===== src/rtl/somador_serial8b_if.sv =====
// somador_serial8b_if: operand/result bundle for the bit-serial 8-bit adder
interface somador_serial8b_if;
  logic       start;
  logic [7:0] a;
  logic [7:0] b;
  logic       cin;
  logic [7:0] s;
  logic       cout;
  logic       ovf;
  logic       busy;
  logic       done;
  modport master (output start, a, b, cin, input s, cout, ovf, busy, done);
  modport slave  (input start, a, b, cin, output s, cout, ovf, busy, done);
endinterface


===== src/rtl/somador_serial8b.sv =====
// somador_serial8b: 8-bit adder built from one full-adder cell reused LSB first over 8 cycles
module somador_serial8b (
  input  logic                  clk,
  input  logic                  rst,
  somador_serial8b_if.slave     bus
);
  typedef enum logic [1:0] {IDLE, SOMA, FIM} state_t;
  state_t state, next_state;
  logic [7:0] ra, rb, sum, s_q;
  logic [2:0] cnt;
  logic c, cout_q, ovf_q, done_q, load, step, fin, bit_a, bit_b;
  always_ff @(posedge clk)
    state <= rst ? IDLE : next_state;
  always_comb
    next_state = state == IDLE ? (bus.start ? SOMA : IDLE) :
                 state == SOMA ? (cnt == 3'd7 ? FIM : SOMA) : IDLE;
  always_comb begin
    load = state == IDLE && bus.start;
    step = state == SOMA;
    fin  = state == FIM;
  end
  assign bit_a = ra[cnt];
  assign bit_b = rb[cnt];
  // results only move to the outputs on FIM, so the partial sum never leaks
  always_ff @(posedge clk) begin
    if (rst) begin
      ra     <= '0;
      rb     <= '0;
      sum    <= '0;
      cnt    <= '0;
      c      <= 1'b0;
      s_q    <= '0;
      cout_q <= 1'b0;
      ovf_q  <= 1'b0;
      done_q <= 1'b0;
    end else begin
      done_q <= fin;
      if (load) begin
        ra  <= bus.a;
        rb  <= bus.b;
        c   <= bus.cin;
        cnt <= '0;
      end
      if (step) begin
        sum <= {bit_a ^ bit_b ^ c, sum[7:1]};
        c   <= (bit_a & bit_b) | (bit_a & c) | (bit_b & c);
        cnt <= cnt + 3'd1;
      end
      if (fin) begin
        s_q    <= sum;
        cout_q <= c;
        ovf_q  <= (ra[7] == rb[7]) && (sum[7] != ra[7]);
      end
    end
  end
  assign bus.s    = s_q;
  assign bus.cout = cout_q;
  assign bus.ovf  = ovf_q;
  assign bus.done = done_q;
  assign bus.busy = state != IDLE;
endmodule

===== src/flat_wrapper.sv =====
// flat-port wrapper written by rule: the top's interface ports become plain ports
module somador_serial8b_flat 
  (clk, rst, bus_start, bus_a, bus_b, bus_cin, bus_s, bus_cout, bus_ovf, bus_busy, bus_done);
  somador_serial8b_if bus_i ();
  input  logic clk;
  input  logic rst;
  input wire logic [$bits(bus_i.start)-1:0] bus_start;
  input wire logic [$bits(bus_i.a)-1:0] bus_a;
  input wire logic [$bits(bus_i.b)-1:0] bus_b;
  input wire logic [$bits(bus_i.cin)-1:0] bus_cin;
  output wire logic [$bits(bus_i.s)-1:0] bus_s;
  output wire logic [$bits(bus_i.cout)-1:0] bus_cout;
  output wire logic [$bits(bus_i.ovf)-1:0] bus_ovf;
  output wire logic [$bits(bus_i.busy)-1:0] bus_busy;
  output wire logic [$bits(bus_i.done)-1:0] bus_done;
  assign bus_i.start = bus_start;
  assign bus_i.a = bus_a;
  assign bus_i.b = bus_b;
  assign bus_i.cin = bus_cin;
  assign bus_s = bus_i.s;
  assign bus_cout = bus_i.cout;
  assign bus_ovf = bus_i.ovf;
  assign bus_busy = bus_i.busy;
  assign bus_done = bus_i.done;
  somador_serial8b u_core (.clk(clk), .rst(rst), .bus(bus_i));
endmodule

===== config.mk =====
export PLATFORM = ihp-sg13g2
export DESIGN_NAME = somador_serial8b_flat
export DESIGN_NICKNAME = d
export VERILOG_FILES = /design/src/rtl/somador_serial8b_if.sv /design/src/rtl/somador_serial8b.sv /design/src/flat_wrapper.sv
export SDC_FILE = /design/constraint.sdc
export NUM_CORES = 1
export LEC_CHECK = 0
export ABC_AREA = 1
export CORE_MARGIN = 25
export CORE_UTILIZATION = 50
export DETAILED_ROUTE_END_ITERATION = 12
export DONT_BUFFER_PORTS = 1
export PLACE_DENSITY = 0.72
export SYNTH_ARGS = -nofsm -noshare
export SYNTH_HDL_FRONTEND = slang
export SYNTH_SLANG_ARGS = --single-unit

===== constraint.sdc =====
create_clock -name clk -period 2.25 [get_ports clk]
set_input_delay 0.45 -clock clk [delete_from_list [all_inputs] [get_ports clk]]
set_output_delay 0.45 -clock clk [all_outputs]
set_load 0.01 [all_outputs]

==> results.md, run 1 <==
- Final worst slack: 985 ps
- #FFs+latches synth: 41
- DR DRC count: 0
- Reg-to-Reg Start: u_core.cnt[2]$_SDFFE_PP0P_
- Global-route usage over all layers: 0.0464
- I/O Buffers: 0
- RSZ-0062 raised after global routing: false
- CTS clock-pin slew for the worst setup and hold paths: 50 ps
- Detailed Place HPWL: 4.59 mm
- Setup Fix Bufs, Post-CTS: 0
- CP Launch Type: flop
- Routed wire length: 5.73 mm
- Post-synthesis cell count: between 200 and 250
- Worst Path Max Fanout: 8
- R2R Path End: u_core.sum[7]$_SDFFE_PP0P_
- Slowest stage cell, crit path: dfrbpq_1
- Yosys top cell by area: dfrbpq_1
- CTS tree: built
- Max-Cap Viols: 0
- Busiest grt layer: Metal2
- Yosys cell types: 21
- Hold path endpoint: u_core.cnt[2]$_SDFFE_PP0P_
- Fin area: 0.00409 mm^2
- Final Net Count: between 300 and 400
- Cell Area, Synth: 0.00363 mm^2
- Antenna cells: 0
- Chip height: 135 um
- Post-layout minimum cycle time: 1260 ps
- CP required: about 2400 ps
- Metal3 wire len: 2.64 mm
- Number of global-route vias before repair: 1533
- First-pass DRT Iterations: 4
- Metal3 Resource Use GR: 0.0760
- # H-tree levels: 3
- Post-DRT Antenna Nets: 0
- Prevailing post-synth register cell: dfrbpq_1
- Die Span X: around 140 um
- Grt total ovfl: 0
- Total die area: 0.0183 mm^2
- Worst-margin pin slew: 236 ps
- GPL Wtd Cong: 0.489
- Hold-fix buffers at CTS: 0
- Metal2 global-route usage: 0.114
- Most frequent CP cell: nand2_2
- Worst hold start: rst
- Root buffer cell: buf_4
- Syn_area_per_cell: 15.8 um^2
- VDD IR max: 2.03 mV
- Placement Setup Slack: 954 ps
- CP Data Arrival Time: 1370 ps
- Post_cts resized: 0
- Io pins: 32
- Hold Fails Final Rpt: 0
- Cell Pwr Density: 360 mW/mm^2
- Metal2 wire length: 3.06 mm
- Post-synth top area share: 0.554
- Routed length per instance: roughly 20 um
- Largest net degree at the start of global routing: 9
- Row Count: 22
- Core Box Area: 0.00703 mm^2
- Metal4 WL: 34 um
- Leakage power: 196 nW
- Final Util: 0.582
- Reg2Reg Depth: 11
- # Taps: 0
- DR iter-0 viols: 52
- Clk sinks: 41
- Most common library cells after synthesis: dfrbpq_1, a21oi_1, o21ai_1
- Layout overhead on the synthesized area: 12.6%
- Global-route wire length before repair: a little over 9 mm
- Most frequent cell after synthesis: dfrbpq_1
- GR Util Metal4: 0
- Non-Filler Instances: 291
- Vias/cell: around 5.1
- Worst Hold Class: in2reg
- Dpl cells: 275
- Number of synthesis warnings: 1
- Worst hold margin: 275 ps
- Power after layout: 1.47 mW
- FF-to-FF setup slack: 990 ps
- Skew-Pair Late Insertion Delay: 230 ps
- Top cells by area, synth: dfrbpq_1, a21oi_1, o21ai_1
- Tcrit/Tclk final: 0.562
- Slew margin rel.: 0.906
- Worst Hold Depth: 1
- Max Slew Vio Count: 0
- Max-fanout violation count: 0
- Crit-path max cell delay: roughly 300 ps
- Clock buffer depth: 2
- Share of layout cells above drive strength 1: 0.127
- Fmax: 791 MHz
- Setup TNS: 0 ps
- Vias: roughly 1500
- Crit Path Category: reg2reg
- Crit path buf inv count: 1
- # setup viols final: 0
- Fillers: around 400
- Initial Util: 0.517
- Status: complete, no violations
- Post-placement cell area: between 0.003 and 0.004 mm^2
- CTS Buf Count: 9
- Crit. End Element: flop
- CP Cell Sequence: buf_1, nand2_1, nand3_1, nand2_1, a21oi_1, nand2_2, nand2_2, nand2_2, nand2_2, nor2b_2, nor2b_2
- Post-Route Skew: roughly 6.2 ps
- Crit-path leading delay family: simple AND/OR/NAND/NOR gates
- Seq/Total Area, Yosys: 0.554
- Initial antenna violation count: 0
==> cells by family after synthesis <==
group                  share of synthesized area
other                                    0.00200
DFF                                        0.554
AOI/OAI and AO/OA                          0.198
buffers and inverters                     0.0905
and+or+nand+nor                            0.156
==> state kept, by name (all words and copies together) (netlist names) <==
| name | count |
|---|---|
| u_core.rb | 8 |
| u_core.bus.ovf | 1 |
| u_core.ra | 8 |
| u_core.sum | 8 |
| u_core.bus.cout | 1 |
| u_core.cnt | 3 |
| u_core.state | 2 |
| u_core.bus.s | 8 |
| u_core.c | 1 |
| u_core.bus.done | 1 |
==> worst register-to-register path: stages, from the launching register on <==
cell and delay (ps):
dfrbpq_1 300, buf_1 220, nand2_1 100, nand3_1 60, nand2_1 70, a21oi_1 110, nand2_2 90, nand2_2 40
nand2_2 50, nand2_2 40, nor2b_2 30, nor2b_2 40
==> worst max-delay path by stage <==
stage                            endpoint  cells past startpoint  slack, ps                       start
6_report       u_core.sum[7]$_SDFFE_PP0P_                     11        990  u_core.cnt[2]$_SDFFE_PP0P_
5_1_grt        u_core.sum[7]$_SDFFE_PP0P_                     11        850  u_core.cnt[2]$_SDFFE_PP0P_
4_1_cts        u_core.sum[7]$_SDFFE_PP0P_                     11        990  u_core.cnt[2]$_SDFFE_PP0P_
3_5_place_dp    u_core.rb[6]$_SDFFE_PP0P_                      6        950                         rst
3_3_place_gp    u_core.ra[7]$_SDFFE_PP0P_                      6       1010                         rst
2_1_floorplan  u_core.sum[7]$_SDFFE_PP0P_                     12       1280  u_core.cnt[2]$_SDFFE_PP0P_
==> power breakdown <==
part           total [mW]  internal, mW  switching [mW]
sequential           1.04          1.03          0.0132
combinational       0.105        0.0357          0.0692
clock               0.323         0.156           0.167
total                1.47          1.22           0.249
==> final cells by class <==
class | count | area [um^2] | share of cell area
clock inverter | 7 | 38.1 | 0.00933
timing repair buffer | 15 | 109 | 0.0266
multi-input combinational | 140 | 1280 | 0.314
clock buffer | 9 | 131 | 0.0320
sequential | 41 | 2010 | 0.492
inverter | 38 | 218 | 0.0533
tie | 41 | 298 | 0.0728
==> routing by layer <==
metal	vias to the layer above	share of wire
Metal3	9	0.46
Metal4	0	0.0059
Metal5	-	0
Metal2	634	0.53
Metal1	853	-
==> placed cells by master (no fill, tap or decap), drive strengths merged <==
master and count:
tiehi 41, inv 45, o21ai 38, a21oi 39, nand2 38, nand2b 1
buf 24, nor2b 3, nor2 11, nor3 2, a221oi 1, nand3 6
nor4 1, dfrbpq 41
Power figures use the tool's default switching activity.
==> inputs of run 2 (changes only) <==
--- a/config.mk
+++ b/config.mk
@@ -10,7 +10,7 @@
 export CORE_UTILIZATION = 50
 export DETAILED_ROUTE_END_ITERATION = 12
 export DONT_BUFFER_PORTS = 1
-export PLACE_DENSITY = 0.72
+export PLACE_DENSITY = 0.75
 export SYNTH_ARGS = -nofsm -noshare
 export SYNTH_HDL_FRONTEND = slang
 export SYNTH_SLANG_ARGS = --single-unit
==> constraint.sdc (replaced) <==
create_clock -name clk -period 1.01 [get_ports clk]
set_input_delay 0.202 -clock clk [delete_from_list [all_inputs] [get_ports clk]]
set_output_delay 0.202 -clock clk [all_outputs]
set_load 0.01 [all_outputs]
==> run 2 against run 1 <==
Net effect:
- the flow now finishes with violations (negative setup slack)
- via count rose by 5.6%
- global-route usage grew 0.39 points
- total power increased by 120%
- critical endpoint unchanged
- sequential share of layout area shrank 2.2 points
- clock-buffer cell count unchanged
==> results.md, run 2 (synthesis results as in run 1) <==
- Vias/cell: 5.18 (+0.77%)
- Fillers: 375 (-7.2%)
- Final Net Count: 320 (+4.6%)
- Root buffer cell: buf_4
- Total die area: 0.0183 mm^2 (unchanged)
- Reg power frac: 0.705 (-0.004)
- Worst-margin pin slew: 170 ps (-66.2 ps)
- Worst Path Max Fanout: 7 (-1)
- Worst Hold Class: in2reg
- CTS tree: built
- Slew margin rel.: 0.932 (+0.0264)
- Fmax: 969 MHz (+22%)
- CP required: 1120 ps (-1230 ps)
- Cell Pwr Density: 772 mW/mm^2 (+110%)
- Layout overhead on the synthesized area: 17.9%
- # Taps: 0 (unchanged)
- Sw Share: 0.173 (+0.00312)
- Crit. End Element: flop
- GPL Wtd Cong: 0.484 (-1.0%)
- Leakage power: 192 nW (-2.0%)
- Vias: 1580 (+5.6%)
- CTS Buf Count: 9 (unchanged)
- CTS clock-pin slew for the worst setup and hold paths: 50 ps (about the same)
- Post-DRT Antenna Nets: 0 (unchanged)
- Crit Path Category: reg2reg
- Skew-Pair Late Insertion Delay: 220 ps (about the same)
- Status: finished with violations
- Global-route wire length before repair: 9.96 mm (+7.9%)
- Largest net degree at the start of global routing: 9 (unchanged)
- Die Span X: 135 um (unchanged)
- Initial Util: 0.517 (unchanged)
- Hold Fails Final Rpt: 0 (unchanged)
- Row Count: 22 (unchanged)
- DR iter-0 viols: 94 (+81%)
- VDD IR max: 10.3 mV (+400%)
- # H-tree levels: 3 (unchanged)
- Io pins: 32 (unchanged)
- I/O Buffers: 0 (unchanged)
- Max-Cap Viols: 0 (unchanged)
- Post-Route Skew: 5.31 ps (-0.934 ps)
- Clock buffer depth: 2 (unchanged)
- Routed length per instance: 20.9 um (+6.2%)
- Number of global-route vias before repair: 1614 (+5.3%)
- Core Box Area: 0.00703 mm^2 (unchanged)
- Non-Filler Instances: 305 (+4.8%)
- Most common cell after layout, fill and taps aside: tiehi
- Max Slew Vio Count: 0 (unchanged)
- Seq. cell area: 0.00201 mm^2 (about the same)
- Max-fanout violation count: 0 (unchanged)
- Final worst slack: -22.5 ps (-1010 ps)
- Cell Int Power: 2.73 mW (+120%)
- Combinational power share: 0.079 (+0.008)
- Area of the multi-input gates: 0.00131 mm^2 (+2.1%)
- CP Launch Type: flop
- Fin area: 0.00428 mm^2 (+4.7%)
- First-pass DRT Iterations: 4 (unchanged)
- Tcrit/Tclk final: 1.02 (+0.460)
- Net switching power: 0.570 mW (+130%)
- Initial antenna violation count: 0 (unchanged)
- RSZ-0062 raised after global routing: true
- Chip height: 135 um (unchanged)
- Grt total ovfl: 0 (unchanged)
- Post-placement cell area: 0.00403 mm^2 (+2.9%)
- Dpl cells: 286 (+4.0%)
- Share of layout cells above drive strength 1: 0.167 (+0.0401)
- Antenna cells: 0 (unchanged)
- FF-to-FF setup slack: -20 ps (-1010 ps)
- CP Data Arrival Time: 1140 ps (-230 ps)
- Failing checks: negative setup slack
- Most frequent cells in the layout: tiehi, inv_1, dfrbpq_1
- Detailed Place HPWL: 5.12 mm (+12%)
- DR DRC count: 0 (unchanged)
- Post-layout minimum cycle time: 1030 ps (-232 ps)
- Hold-fix buffers at CTS: 0 (unchanged)
- Global-route usage over all layers: 0.0503 (+0.00392)
- Clk sinks: 41 (unchanged)
- # setup viols final: 1 (+1)
- Clock power share: 0.216 (-0.004)
- Routed wire length: 6.38 mm (+11%)
run 2: power groups by stage:
stage	clock network, mW	logic (mW)	registers (mW)
5_1_grt	0.806	0.294	2.33
4_1_cts	0.742	0.249	2.33
3_3_place_gp	0	0.237	2.35
6_report	0.714	0.261	2.33
2_1_floorplan	0	0.188	2.35
3_5_place_dp	0	0.246	2.35
run 2: routing by layer:
layer,wire length (um),vias up,track usage
Metal5,0,-,0
Metal4,112,0,0.00154
Metal3,2680,18,0.0768
Metal2,3600,680,0.129
Metal1,-,882,-
run 2: worst paths after layout:
check	startpoint	to	cells after the start
worst max-delay path	u_core.cnt[2]$_SDFFE_PP0P_	u_core.sum[7]$_SDFFE_PP0P_	13
worst min-delay path	rst	u_core.bus.ovf$_SDFFE_PP0P_	1
worst min register to register	u_core.ra[4]$_SDFFE_PP0P_	u_core.ra[4]$_SDFFE_PP0P_	2
worst max register to register	u_core.cnt[2]$_SDFFE_PP0P_	u_core.sum[7]$_SDFFE_PP0P_	13
run 2: critical path: stages (launching register included):
cell      delay (ps)
dfrbpq_2         220
buf_8            100
inv_8             30
nand2_2           30
nand2_1           50
nand2b_1          60
nand2_2           70
a21oi_2           80
nand2_2           80
nand2_2           50
nand2_2           60
nand2_2           40
nor2b_2           30
nor2b_2           40
run 2: stage by stage:
step | setup TNS (ps) | utilization | worst slack [ps] | hold slack [ps] | power [mW]
2_1_floorplan | 0 | - | 35.3 | 255 | 2.53
3_3_place_gp | 0 | 0.574 | 31.6 | 259 | 2.59
3_5_place_dp | -62.5 | 0.574 | -35.6 | 261 | 2.60
4_1_cts | -6.36 | 0.600 | -6.36 | 24.6 | 3.32
5_1_grt | -147 | 0.609 | -92.0 | 4.14 | 3.43
6_report | -22.5 | 0.609 | -22.5 | 31.1 | 3.30
run 2: cell type report:
type	count	share of cell area
clock buffer	9	0.0305
sequential	41	0.470
multi-input combinational	140	0.307
timing repair buffer	29	0.0615
inverter	38	0.0530
clock inverter	7	0.00891
tie	41	0.0696
run 2: timing repair:
action                                  CTS  global route
endpoints found under the hold margin     0             0
setup buffers                             1             2
gates resized for setup                   4            10
endpoints found under the setup margin    2             5
pin swaps                                 1             9
==> inputs of run 3 (changes only) <==
==> constraint.sdc (replaced) <==
create_clock -name clk -period 1.01 [get_ports clk]
set_input_delay 0.202 -clock clk [delete_from_list [all_inputs] [get_ports clk]]
set_output_delay 0.202 -clock clk [all_outputs]
set_load 0.02 [all_outputs]
==> run 3 against run 2 <==
Net effect:
- the flow now finishes without violations
- register-to-register slack improved by 30 ps
- via count is 2.8% higher
- clock power increased by 1%
- utilization decreased by 0.46 points
- final cell count down 0.66%
- design area down 0.76%
- first-iteration DRC count down 26%
- sequential share of layout area rose by 0.36 points
- critical path depth is 1 higher
- flip-flop and latch count stayed put
- global-route usage fell by 0.067 points
- setup slack improved by 28 ps
==> results.md, run 3 (synthesis results as in run 1) <==
- Status: complete, no violations
- Worst-margin pin slew: 220 ps (+50.4 ps)
- Grt total ovfl: 0 (unchanged)
- CTS clock-pin slew for the worst setup and hold paths: 50 ps (about the same)
- Most frequent CP cell: nand2_2
- CTS Buf Count: 9 (unchanged)
- CP Launch Type: flop
- Post-Route Skew: 3.80 ps (-1.51 ps)
- Crit. End Element: flop
- Clock buffer depth: 2 (unchanged)
- First-pass DRT Iterations: 4 (unchanged)
- # setup viols final: 0 (-1)
- Layout overhead on the synthesized area: 17.0%
- Most frequent cells in the layout: tiehi, inv_1, dfrbpq_1
- Chip height: 135 um (unchanged)
- CP required: 1130 ps (about the same)
- Routed length per instance: 20.7 um (-1.3%)
- Clk sinks: 41 (unchanged)
- Routed wire length: 6.26 mm (-2.0%)
- CTS tree: built
- DR DRC count: 0 (unchanged)
- Final Net Count: 318 (-0.63%)
- VDD IR max: 16.2 mV (+58%)
- Root buffer cell: buf_4
- Initial antenna violation count: 0 (unchanged)
- Io pins: 32 (unchanged)
- Reg-to-Reg Start: u_core.cnt[2]$_SDFFE_PP0P_
- Non-Filler Instances: 303 (-0.66%)
- Final Util: 0.604 (-0.00465)
- Crit Path Category: reg2reg
- Initial Util: 0.517 (unchanged)
- Leakage power: 188 nW (-2.1%)
- Worst Path Max Fanout: 7 (unchanged)
- Slowest stage cell, crit path: dfrbpq_2
- Total die area: 0.0183 mm^2 (unchanged)
- Post-DRT Antenna Nets: 0 (unchanged)
- Global-route wire length before repair: 9.91 mm (-0.50%)
- Detailed Place HPWL: 5.00 mm (-2.4%)
- Worst Hold Class: in2reg
- Antenna cells: 0 (unchanged)
- RSZ-0062 raised after global routing: true
- CP Data Arrival Time: 1120 ps (-20 ps)
- Number of global-route vias before repair: 1629 (+0.93%)
- Row Count: 22 (unchanged)
- I/O Buffers: 0 (unchanged)
- FF-to-FF setup slack: 5 ps (+30 ps)
- CP Cell Sequence: buf_8, inv_8, nand2_1, nand2_1, nand2b_1, nand2_2, inv_1, nand2_2, nand2_2, nand2_2, nand2_2, nand2_2, nor2b_2, nor2b_2
- Max Slew Vio Count: 0 (unchanged)
- Vias: 1624 (+2.8%)
- Crit-path max cell delay: 210 ps (about the same)
- Tcrit/Tclk final: 0.995 (-0.0273)
- Max-fanout violation count: 0 (unchanged)
- Worst hold margin: 29.5 ps (-1.65 ps)
- GPL Wtd Cong: 0.484 (about the same)
- # H-tree levels: 3 (unchanged)
- Core Box Area: 0.00703 mm^2 (unchanged)
- Worst Hold Depth: 1 (unchanged)
- Post-layout minimum cycle time: 1000 ps (-27.6 ps)
- Hold path endpoint: u_core.bus.done$_SDFF_PP0_
- DR iter-0 viols: 70 (-26%)
- # Taps: 0 (unchanged)
- Hold Fails Final Rpt: 0 (unchanged)
- Worst hold start: rst
- Dpl cells: 284 (-0.70%)
- Slew margin rel.: 0.912 (-0.0201)
- R2R Path End: u_core.sum[7]$_SDFFE_PP0P_
- Cell Pwr Density: 780 mW/mm^2 (+1.1%)
- Largest net degree at the start of global routing: 9 (unchanged)
- Die Span X: 135 um (unchanged)
- Max-Cap Viols: 0 (unchanged)
- Share of layout cells above drive strength 1: 0.175 (+0.00770)
- Most common cell after layout, fill and taps aside: tiehi
- Fmax: 995 MHz (+2.7%)
- Skew-Pair Late Insertion Delay: 230 ps (about the same)
- Reg2Reg Depth: 14 (+1)
- Vias/cell: 5.36 (+3.5%)
- Global-route usage over all layers: 0.0497 (-0.000673)
run 3: cell types whose count changed in the layout (fill, tap and decap cells not counted):
cell / change
buf_1: -6
buf_2: +5
buf_8: -2
dlygate4sd3_1: +1
nand2_1: +1
nand2_2: -1
run 3: cell type report:
cell class	count	area [um^2]
fill	397	2780
sequential	41	2010
multi-input combinational	140	1310
tie	41	298
timing repair buffer	27	234
inverter	38	227
clock buffer	9	131
clock inverter	7	38.1
run 3: timing repair:
item                       in CTS  in global routing
resized for setup               2                 13
setup endpoints to repair       2                  9
setup buffers                   0                  2
hold buffers                    0                  1
pin swaps                       0                  7
hold endpoints to repair        0                  1
run 3: worst max-delay path by stage:
stage,start,endpoint,cells past startpoint
finish,u_core.cnt[2]$_SDFFE_PP0P_,u_core.sum[7]$_SDFFE_PP0P_,14
detailed placement,u_core.cnt[2]$_SDFFE_PP0P_,u_core.sum[7]$_SDFFE_PP0P_,13
global route,u_core.cnt[2]$_SDFFE_PP0P_,u_core.sum[7]$_SDFFE_PP0P_,11
global placement,u_core.cnt[2]$_SDFFE_PP0P_,u_core.c$_SDFFE_PP0P_,11
CTS,u_core.cnt[2]$_SDFFE_PP0P_,u_core.sum[7]$_SDFFE_PP0P_,13
floorplan,u_core.cnt[2]$_SDFFE_PP0P_,u_core.sum[7]$_SDFFE_PP0P_,12
run 3: worst max-delay path, delay by kind of cell, from the launching register on:
| kind | cells | cell delay (ps) |
|---|---|---|
| buffers and inverters | 3 | 170 |
| DFF | 1 | 210 |
| and+or+nand+nor | 11 | 530 |
run 3: routing by layer:
| layer | GRT usage | routed length (um) |
|---|---|---|
| Metal5 | 0 | 15 |
| Metal4 | 0 | 73 |
| Metal3 | 0.0796 | 2660 |
| Metal2 | 0.124 | 3500 |
run 3: through the flow:
stage | setup TNS, ps | setup WS, ps | power (mW) | instance area (um^2)
global route | -93.3 | -55.5 | 3.43 | 4250
floorplan | 0 | 35.3 | 2.54 | 3920
CTS | 0 | 25.4 | 3.32 | 4170
global placement | 0 | 29.4 | 2.59 | 4000
detailed placement | 0 | 5.04 | 2.60 | 4000
finish | 0 | 5.11 | 3.31 | 4250
run 3: power by group:
group,total (mW),switching (mW),internal [mW]
Clock,0.721,0.373,0.348
Combinational,0.264,0.172,0.0920
Sequential,2.33,0.0310,2.30
